<file path="src/rtl/deco_estado_seq.sv">
// State index sequencer (modulo N_ESTADOS) with a run-time threshold decode and edge pulses.
// Optional minimum-dwell gating on ADV is built only when DECO_ESTADO_DWELL_EN is defined.
module deco_estado_seq #(
  parameter int W          = 3,
  parameter int N_ESTADOS  = 6,
  parameter int UMBRAL_RST = 3,
  parameter int DWELL      = 4
) (
  input  logic         clk_i,
  input  logic         rst_n_i,
  input  logic         en_i,
  input  logic         adv_i,
  input  logic         clr_i,
  input  logic         load_umbral_i,
  input  logic [W:0]   umbral_in_i,
  output logic [W-1:0] estado_o,
  output logic         out_o,
  output logic         sube_o,
  output logic         baja_o,
  output logic         wrap_o,
  output logic         listo_o
);

  localparam logic [W-1:0] ULTIMO = W'(N_ESTADOS - 1);
  localparam logic [W:0]   UMAX   = (W+1)'(N_ESTADOS);
  localparam logic [W:0]   URST   = (W+1)'(UMBRAL_RST);

  logic [W-1:0] estado_q, estado_d;
  logic [W:0]   umbral_q, umbral_d;
  logic         out_q, out_d;
  logic         sube_q, sube_d;
  logic         baja_q, baja_d;
  logic         wrap_q, wrap_d;
  logic         listo;
  logic         adv_ok;

  always_comb begin
    umbral_d = umbral_q;
    estado_d = estado_q;
    wrap_d   = 1'b0;
    adv_ok   = en_i & adv_i & listo;
    if (load_umbral_i)
      umbral_d = (umbral_in_i > UMAX) ? UMAX : umbral_in_i;
    if (clr_i) begin
      estado_d = '0;
    end else if (adv_ok) begin
      if (estado_q == ULTIMO) begin
        estado_d = '0;
        wrap_d   = 1'b1;
      end else begin
        estado_d = estado_q + 1'b1;
      end
    end
    // Decode from next-state values so OUT never lags ESTADO or the threshold.
    out_d  = ({1'b0, estado_d} >= umbral_d);
    sube_d = out_d & ~out_q;
    baja_d = ~out_d & out_q;
  end

  always_ff @(posedge clk_i or negedge rst_n_i) begin
    if (!rst_n_i) begin
      estado_q <= '0;
      umbral_q <= URST;
      out_q    <= (URST == '0);
      sube_q   <= 1'b0;
      baja_q   <= 1'b0;
      wrap_q   <= 1'b0;
    end else begin
      estado_q <= estado_d;
      umbral_q <= umbral_d;
      out_q    <= out_d;
      sube_q   <= sube_d;
      baja_q   <= baja_d;
      wrap_q   <= wrap_d;
    end
  end

`ifdef DECO_ESTADO_DWELL_EN
  localparam int CW = (DWELL > 1) ? $clog2(DWELL) : 1;
  localparam logic [CW-1:0] CARGA = CW'(DWELL - 1);

  logic [CW-1:0] cnt_q, cnt_d;

  always_comb begin
    cnt_d = cnt_q;
    if (estado_d != estado_q)
      cnt_d = CARGA;
    else if (cnt_q != '0)
      cnt_d = cnt_q - 1'b1;
  end

  always_ff @(posedge clk_i or negedge rst_n_i) begin
    if (!rst_n_i) cnt_q <= '0;
    else          cnt_q <= cnt_d;
  end

  assign listo = (cnt_q == '0);
`else
  // DWELL >= 1 is a legal-parameter requirement, so this is constant 1.
  assign listo = (DWELL >= 1);
`endif

  assign estado_o = estado_q;
  assign out_o    = out_q;
  assign sube_o   = sube_q;
  assign baja_o   = baja_q;
  assign wrap_o   = wrap_q;
  assign listo_o  = listo;

endmodule

</file>
<file path="config.mk">
export PLATFORM = asap7
export DESIGN_NAME = deco_estado_seq
export DESIGN_NICKNAME = d
export VERILOG_FILES = /design/src/rtl/deco_estado_seq.sv
export SDC_FILE = /design/constraint.sdc
export NUM_CORES = 1
export LEC_CHECK = 0
export BUFFER_PORTS_ARGS = -buffer_cell BUFx2_ASAP7_75t_R
export CORE_MARGIN = 1
export CORE_UTILIZATION = 41
export CORNER = BC
export DETAILED_ROUTE_END_ITERATION = 6
export PLACE_DENSITY = 0.68
export SLEW_MARGIN = 20
export SYNTH_ARGS = -nofsm -noshare
export SYNTH_HDL_FRONTEND = slang
export SYNTH_SLANG_ARGS = --single-unit
</file>
<file path="constraint.sdc">
# times in ps, capacitances in fF
create_clock -name clk_i -period 210 [get_ports clk_i]
set_input_delay 42 -clock clk_i [delete_from_list [all_inputs] [get_ports clk_i]]
set_output_delay 42 -clock clk_i [all_outputs]
set_load 0.5 [all_outputs]
</file>
==> run metrics, run 1 <==
run status=complete, no violations; Crit. End Element=flop; io pins=18; largest net degree at the start of global routing=12; Final setup viols=0; placed cell area=11.0 um^2; maximum VDD drop=3.75 mV; Remaining Overflow, GRT=0; WP data arrival=between 150 and 200 ps; Die H=6.62 um; vias per inst=a little under 5; number of global-route vias before repair=620; HPWL after DPL=about 120 um; Fillers=120; crit path time final=177 ps; Pwr Density=around 12,000 nW/um^2; core area=about 20 um^2; H-Tree Depth=1; Worst Path Max Fanout=6; via count=581; DR iter-0 viols=1; Max Cap Violations=0; final cycle utilization of the critical path=0.844; Synth Cell Area=about 8.7 um^2; routed wire length=140 um; number of I/O port buffers=16; die area=~44 um^2; setup bufs post-CTS=0; register area share after synthesis=0.477; Yosys reg bits=11; Setup WS post-layout=32.8 ps; Initial Utilization=0.446; ant diodes=0; Rows=16; Total GRT Usage=0.0450; Setup crit start kind=flop; post-synth top area cell=DFFASRHQNx1; Max Clock Skew=1.57 ps; first-pass GRT wire length=249 um; TNS Setup=0 ps; antenna-violating nets left=0; Clock Latency Late Sink=29 ps; Layout Nets=99; Die X=6.62 um; clock buffer count from CTS=3; Clock Tree Buf Depth=2; cts hold-fix bufs=0; Netlist cell types=28; CTS root buf=BUFx2; CTS tree=built; 1st-pass router iterations=2; clk slew on worst S/H paths=between 15 and 20 ps; P_leak=roughly 0.005 uW; worst path required time=about 230 ps; final hold vios=0; share of cells above drive strength 1=0.409; GP Congestion=about 0.47; Reg2Reg Setup Slack=33 ps; Gate Count Post-Synth=60; post-cts sizing count=0; clock sink count=11; synth top area cells=DFFASRHQNx1 48%, INVx1 6.5%, OA21x2 5.8%, OAI22x1 3.3%, NOR2x1 3.0%; Synth top area share=0.477; Fmax=5640 MHz; WL per Instance=1.17 um; Worst Hold Class=in -> async; RSZ-0062 raised after global routing=false; CP Class=reg -> reg; pre-CTS setup slack=36.3 ps; max_slew headroom=0.856; Syn Area/Cell=0.146 um^2; Syn. warnings=1; area delta synth->final=29.4%; DRC viols=0; Tightest Pin Transition=around 46 ps; post-route cell area=11.3 um^2; Max Transition Viols Final=0
==> worst paths after layout <==
check | start | end | depth (start not counted)
setup / recovery | estado_o[0] | sube_o | 5
hold / removal | rst_n_i | out_o | 1
setup reg to reg | estado_o[0] | sube_o | 5
hold reg to reg | umbral_q[3] | umbral_q[3] | 1
max in group asynchronous | rst_n_i | umbral_q[0] | 1
min in group clk_i | clr_i | estado_o[0] | 2
==> cells in the final DEF (no fill, tap or decap) <==
cell type,instances
AND2x2,1
AND3x1,1
AND4x1,1
AND5x1,2
AO21x2,1
AOI211x1,1
AOI221x1,1
BUFx2,20
DFFASRHQNx1,11
INVx1,13
INVx3,1
INVx4,1
MAJx2,1
NAND2x1,2
NOR2x1,3
OA211x2,1
OA21x2,5
OA22x2,1
OA31x2,1
OAI21x1,1
OAI22x1,2
OR2x2,2
OR3x1,1
OR4x1,1
TIEHIx1,12
XNOR2x2,1
==> registers in the layout, summed over array words and instances, names as in the netlist <==
signal	count
out_o	1
wrap_o	1
sube_o	1
umbral_q	4
baja_o	1
estado_o	3
==> kinds of logic (layout without fill, tap and decap cells) <==
logic type,after synthesis,count (layout),synth area share
AOI/OAI and AO/OA,14,14,0.215
xor gates and xnor gates,1,1,0.0184
adders and majority gates,1,1,0.0150
buffers and inverters,18,35,0.119
DFF,11,11,0.477
other,1,12,0.00501
and+or+nand+nor,14,14,0.150
==> where the power goes <==
group	internal [uW]	switching (uW)
clock	25.3	26.3
sequential	55.0	2.62
combinational	13.7	16.9
==> layer usage <==
layer,GRT usage,share of wire,vias to the layer above,routed length [um]
M1,-,-,239,-
M2,0.0875,0.39,312,54
M3,0.0898,0.46,20,65
M4,0.0225,0.079,10,11
M5,0.0211,0.057,0,8
M6,0,0,0,0
M7,0,0,-,0
==> stage by stage <==
step	std cells	utilization	hold WS, ps	total power, uW
after floorplan	71	-	16.2	80.5
after global placement	116	0.562	41.4	89.5
after detailed placement	116	0.562	41.5	89.7
after CTS	120	0.577	12.9	141
after global routing	120	0.577	11.9	146
final	120	0.577	12.2	140
==> final cells by class <==
type	instances	area, um^2	share of cell area
well taps	32	0.933	0.0826
multi-input cells	30	3.48	0.308
clock buffers	4	0.292	0.0258
flip-flops and latches	11	4.17	0.369
repair buffers	16	1.17	0.103
inverters	15	0.729	0.0645
tie cells	12	0.525	0.0465
==> Yosys cell counts (all sizes together) <==
library cell  count
DFFASRHQN        11
OA31              1
AOI211            1
AND4              1
INV              15
OA21              5
OR3               1
OAI22             2
OR4               1
BUF               3
OA22              1
AND3              1
AOI221            1
OA211             1
NOR2              3
OAI21             1
MAJ               1
AND2              1
TIEHI             1
XNOR2             1
NAND2             2
AO21              1
OR2               2
AND5              2
==> worst max-delay path, cell delays in order (launching register included) <==
cell and delay [ps]:
DFFASRHQNx1 60, INVx4 10, AND5x1 30, OA21x2 24
OA22x2 19, OA211x2 19
No activity file was read; power rests on OpenSTA's default activity.
==> inputs of run 2 (changes only) <==
==> constraint.sdc (replaced) <==
# times in ps, capacitances in fF
create_clock -name clk_i -period 180 [get_ports clk_i]
set_input_delay 36 -clock clk_i [delete_from_list [all_inputs] [get_ports clk_i]]
set_output_delay 36 -clock clk_i [all_outputs]
set_load 0.5 [all_outputs]
==> run metrics, run 2 (synthesis results as in run 1) <==
hold_ws=6.58 ps; DR iter-0 viols=3; first-pass GRT wire length=246 um; clock sink count=11; clock buffer count from CTS=3; Die H=~6.6 um; routed wire length=142 um; area delta synth->final=30.4%; Tightest Pin Transition=37.8 ps; Final setup viols=0; Setup crit start kind=flop; Worst Hold Class=in -> async; CTS tree=built; RSZ-0062 raised after global routing=false; most flop-heavy register=umbral_q; Reg-to-Reg End=sube_o; Pwr Density=~14,000 nW/um^2; largest net degree at the start of global routing=12; most common cell after layout, fill and taps aside=BUFx2; H-Tree Depth=1; Register-to-Register Path Depth=5; most frequent cells in the layout=20 x BUFx2, 13 x INVx1, 12 x TIEHIx1, 11 x DFFASRHQNx1, 5 x OA21x2; Reg2Reg Setup Slack=9 ps; Rows=16; pre-CTS setup slack=between 6 and 7 ps; CTS root buf=BUFx2; Total GRT Usage=0.0446; worst path required time=196 ps; Remaining Overflow, GRT=0; Initial Utilization=0.446; number of global-route vias before repair=583; final cycle utilization of the critical path=0.951; Crit. End Element=flop; crit path time final=171 ps; run status=complete, no violations; P_leak=0.00519 uW; Fillers=110; Clock Tree Buf Depth=2; final hold vios=0; Layout Cells excl Fill=between 100 and 150; Clock Latency Late Sink=29 ps; Layout Nets=100; Critical R2R Launch=estado_o[0]; Fmax=about 5800 MHz; placed insts=116; Max Cap Violations=0; vias per inst=4.89; number of flip-flops in the largest register=4; io pins=18; Setup WS post-layout=8.84 ps; Die X=6.62 um; GP Congestion=0.462; antenna-violating nets left=0; maximum VDD drop=3.67 mV; HPWL after DPL=119 um; Worst Path Max Fanout=3; M3 GRT Util=0.0831; ant diodes=0; number of I/O port buffers=16; CP Class=reg -> reg; WP data arrival=~190 ps; M4 Use GR=0.0206; share of cells above drive strength 1=0.416; core area=19.6 um^2; Core Util, Final=0.581; Max Transition Viols Final=0; via count=592; clk slew on worst S/H paths=16 ps; max_slew headroom=0.882; 1st-pass router iterations=3; TNS Setup=0 ps; Max Clock Skew=1.73 ps; die area=43.8 um^2; global-route layer with the greatest usage=M2; WL per Instance=1.17 um; M2 usage=0.0945; DRC viols=0
run 2: changes by cell type in the layout (fill, tap and decap cells not counted):
cell / before / now
BUFx3: 0 / 1
run 2: worst max path at each step:
stage,slack [ps],depth (start not counted),end,from
floorplan,6,6,sube_o,estado_o[0]
global placement,9,5,sube_o,estado_o[0]
detailed placement,7,5,sube_o,estado_o[0]
CTS,4,5,sube_o,estado_o[0]
global route,5,5,sube_o,estado_o[0]
finish,9,5,sube_o,estado_o[0]
run 2: cell type report:
class                   instances  area (um^2)  area share
multi-input cells              30         3.48       0.306
inverters                      15        0.729      0.0640
flip-flops and latches         11         4.17       0.366
repair buffers                 17         1.25       0.110
well taps                      32        0.933      0.0819
clock buffers                   4        0.292      0.0256
tie cells                      12        0.525      0.0461
run 2: what timing repair did:
item | in CTS | in global routing
hold buffers | 0 | 0
gates resized for setup | 0 | 0
setup buffers | 0 | 1
endpoints found under the setup margin | 0 | 1
run 2: stage by stage:
| stage | instance area (um^2) | power [uW] |
|---|---|---|
| 2_1_floorplan | 9.21 | 94.0 |
| 3_3_place_gp | 11.0 | 105 |
| 3_5_place_dp | 11.0 | 105 |
| 4_1_cts | 11.3 | 165 |
| 5_1_grt | 11.4 | 170 |
| 6_report | 11.4 | 164 |
run 2: power breakdown:
part / switching (uW) / leakage, uW / internal (uW)
logic: 20.6 / 0.00385 / 16.8
clock network: 30.6 / 0.000174 / 29.5
registers: 2.56 / 0.00117 / 64.2
run 2: critical path: stages (launching register included):
cell and delay (ps):
DFFASRHQNx1 53, BUFx3 20, XNOR2x2 28, OAI22x1 16, MAJx2 21, OA211x2 18
run 2: layer usage:
layer / wire [um] / part of all wire
M2: 58 / 0.41
M3: 65 / 0.46
M4: 10 / 0.070
M5: 8 / 0.056
M6: 0 / 0
M7: 0 / 0
==> inputs of run 3 (changes only) <==
--- a/config.mk
+++ b/config.mk
@@ -5,12 +5,12 @@
 export SDC_FILE = /design/constraint.sdc
 export NUM_CORES = 1
 export LEC_CHECK = 0
-export BUFFER_PORTS_ARGS = -buffer_cell BUFx2_ASAP7_75t_R
 export CORE_MARGIN = 1
 export CORE_UTILIZATION = 41
 export CORNER = BC
 export DETAILED_ROUTE_END_ITERATION = 6
-export PLACE_DENSITY = 0.68
+export DONT_BUFFER_PORTS = 1
+export PLACE_DENSITY = 0.6
 export SLEW_MARGIN = 20
 export SYNTH_ARGS = -nofsm -noshare
 export SYNTH_HDL_FRONTEND = slang
==> run metrics, run 3 (synthesis results as in run 1) <==
WP data arrival=about 190 ps; Max Transition Viols Final=0; area delta synth->final=20.4%; TNS Setup=0 ps; share of cells above drive strength 1=0.307; Total GRT Usage=0.0409; H-Tree Depth=1; DRC viols=0; worst path required time=197 ps; Max Clock Skew=2.09 ps; Worst Hold Class=in -> async; largest net degree at the start of global routing=12; Rows=16; Pwr Density=between 15,000 and 20,000 nW/um^2; Tightest Pin Transition=44.6 ps; Layout Cells excl Fill=107; core area=19.6 um^2; Die H=roughly 6.6 um; antenna-violating nets left=0; total power=187 uW; clock sink count=11; Clock Latency Late Sink=30 ps; number of global-route vias before repair=516; Setup WS post-layout=4.69 ps; clk slew on worst S/H paths=between 15 and 20 ps; number of flip-flops in the largest register=4; CP Class=reg -> reg; Final setup viols=0; hold_ws=roughly 5.4 ps; final hold vios=0; maximum VDD drop=between 6 and 7 mV; setup bufs post-CTS=0; Setup crit start kind=flop; run status=complete, no violations; HPWL after DPL=~110 um; WL per Instance=1.22 um; Clock Tree Buf Depth=2; pre-CTS setup slack=6.55 ps; max_slew headroom=0.861; crit path time final=175 ps; CTS tree=built; CTS root buf=BUFx2; ant diodes=0; GP Congestion=just under 0.5; RSZ-0062 raised after global routing=false; via count=536; Remaining Overflow, GRT=0; Crit. End Element=flop; Initial Utilization=0.446; first-pass GRT wire length=around 210 um; number of I/O port buffers=0; most common cell after layout, fill and taps aside=INVx1; final cycle utilization of the critical path=0.974; die area=between 40 and 50 um^2; Die X=around 6.6 um; Worst Path Max Fanout=6; most frequent cells in the layout=13 x INVx1, 12 x TIEHIx1, 11 x DFFASRHQNx1, 6 x BUFx2, 5 x OA21x2; clock buffer count from CTS=3; Layout Nets=between 80 and 90; 1st-pass router iterations=2; DR iter-0 viols=18; routed wire length=131 um; vias per inst=between 5 and 6; Max Cap Violations=0; P_leak=0.00456 uW; Fmax=5700 MHz; most flop-heavy register=umbral_q; placed insts=100; io pins=18
==> run 3: changes by cell type in the layout (fill, tap and decap cells not counted) <==
| cell | previous run | this run |
|---|---|---|
| BUFx12 | 0 | 1 |
| BUFx2 | 20 | 6 |
| BUFx3 | 1 | 0 |
==> run 3: where the power goes <==
part           internal (uW)  total [uW]  switching, uW
Clock                   59.6        92.0           32.4
Sequential              64.2        67.1           2.93
Combinational           12.0        28.0           16.0
Total                    136         187           51.3
==> run 3: final cells by class <==
| cell class | instances | area (um^2) |
|---|---|---|
| clock buffer | 4 | 0.452 |
| fill | 112 | 9.08 |
| inverter | 15 | 0.729 |
| multi-input combinational | 30 | 3.48 |
| sequential | 11 | 4.17 |
| tap | 32 | 0.933 |
| tie | 12 | 0.525 |
| timing repair buffer | 3 | 0.219 |
==> run 3: final timing paths <==
path,from,to,slack (ps),cells after the start
worst max register to register,estado_o[0],sube_o,5,5
worst min-delay path,rst_n_i,umbral_q[3],5,1
max in group asynchronous,rst_n_i,umbral_q[0],150,1
min in group clk_i,load_umbral_i,umbral_q[3],11,2
worst max-delay path,estado_o[0],sube_o,5,5
worst min register to register,umbral_q[3],umbral_q[3],42,1
==> run 3: stage by stage <==
step / area [um^2] / utilization
after CTS: 10.5 / 0.536
after floorplan: 9.21 / -
after global routing: 10.5 / 0.536
after global placement: 9.84 / 0.502
after detailed placement: 9.84 / 0.502
final: 10.5 / 0.536
==> run 3: per-layer routing <==
| metal | vias up | GRT usage | part of all wire | wire length, um |
|---|---|---|---|---|
| M1 | 213 | - | - | - |
| M2 | 281 | 0.0732 | 0.37 | 48 |
| M3 | 31 | 0.0734 | 0.42 | 55 |
| M4 | 11 | 0.0333 | 0.15 | 20 |
| M5 | 0 | 0.0241 | 0.046 | 6 |
| M6 | 0 | 0 | 0 | 0 |
| M7 | - | 0 | 0 | 0 |
==> run 3: critical path, cell delays in order, from the launching register on <==
cell	delay [ps]
DFFASRHQNx1	59
INVx4	10
AND5x1	30
OA21x2	24
OA22x2	19
OA211x2	19
==> run 3: what timing repair did <==
item,CTS,global route
gates resized for setup,0,0
hold buffers,3,0
hold endpoints to repair,13,0
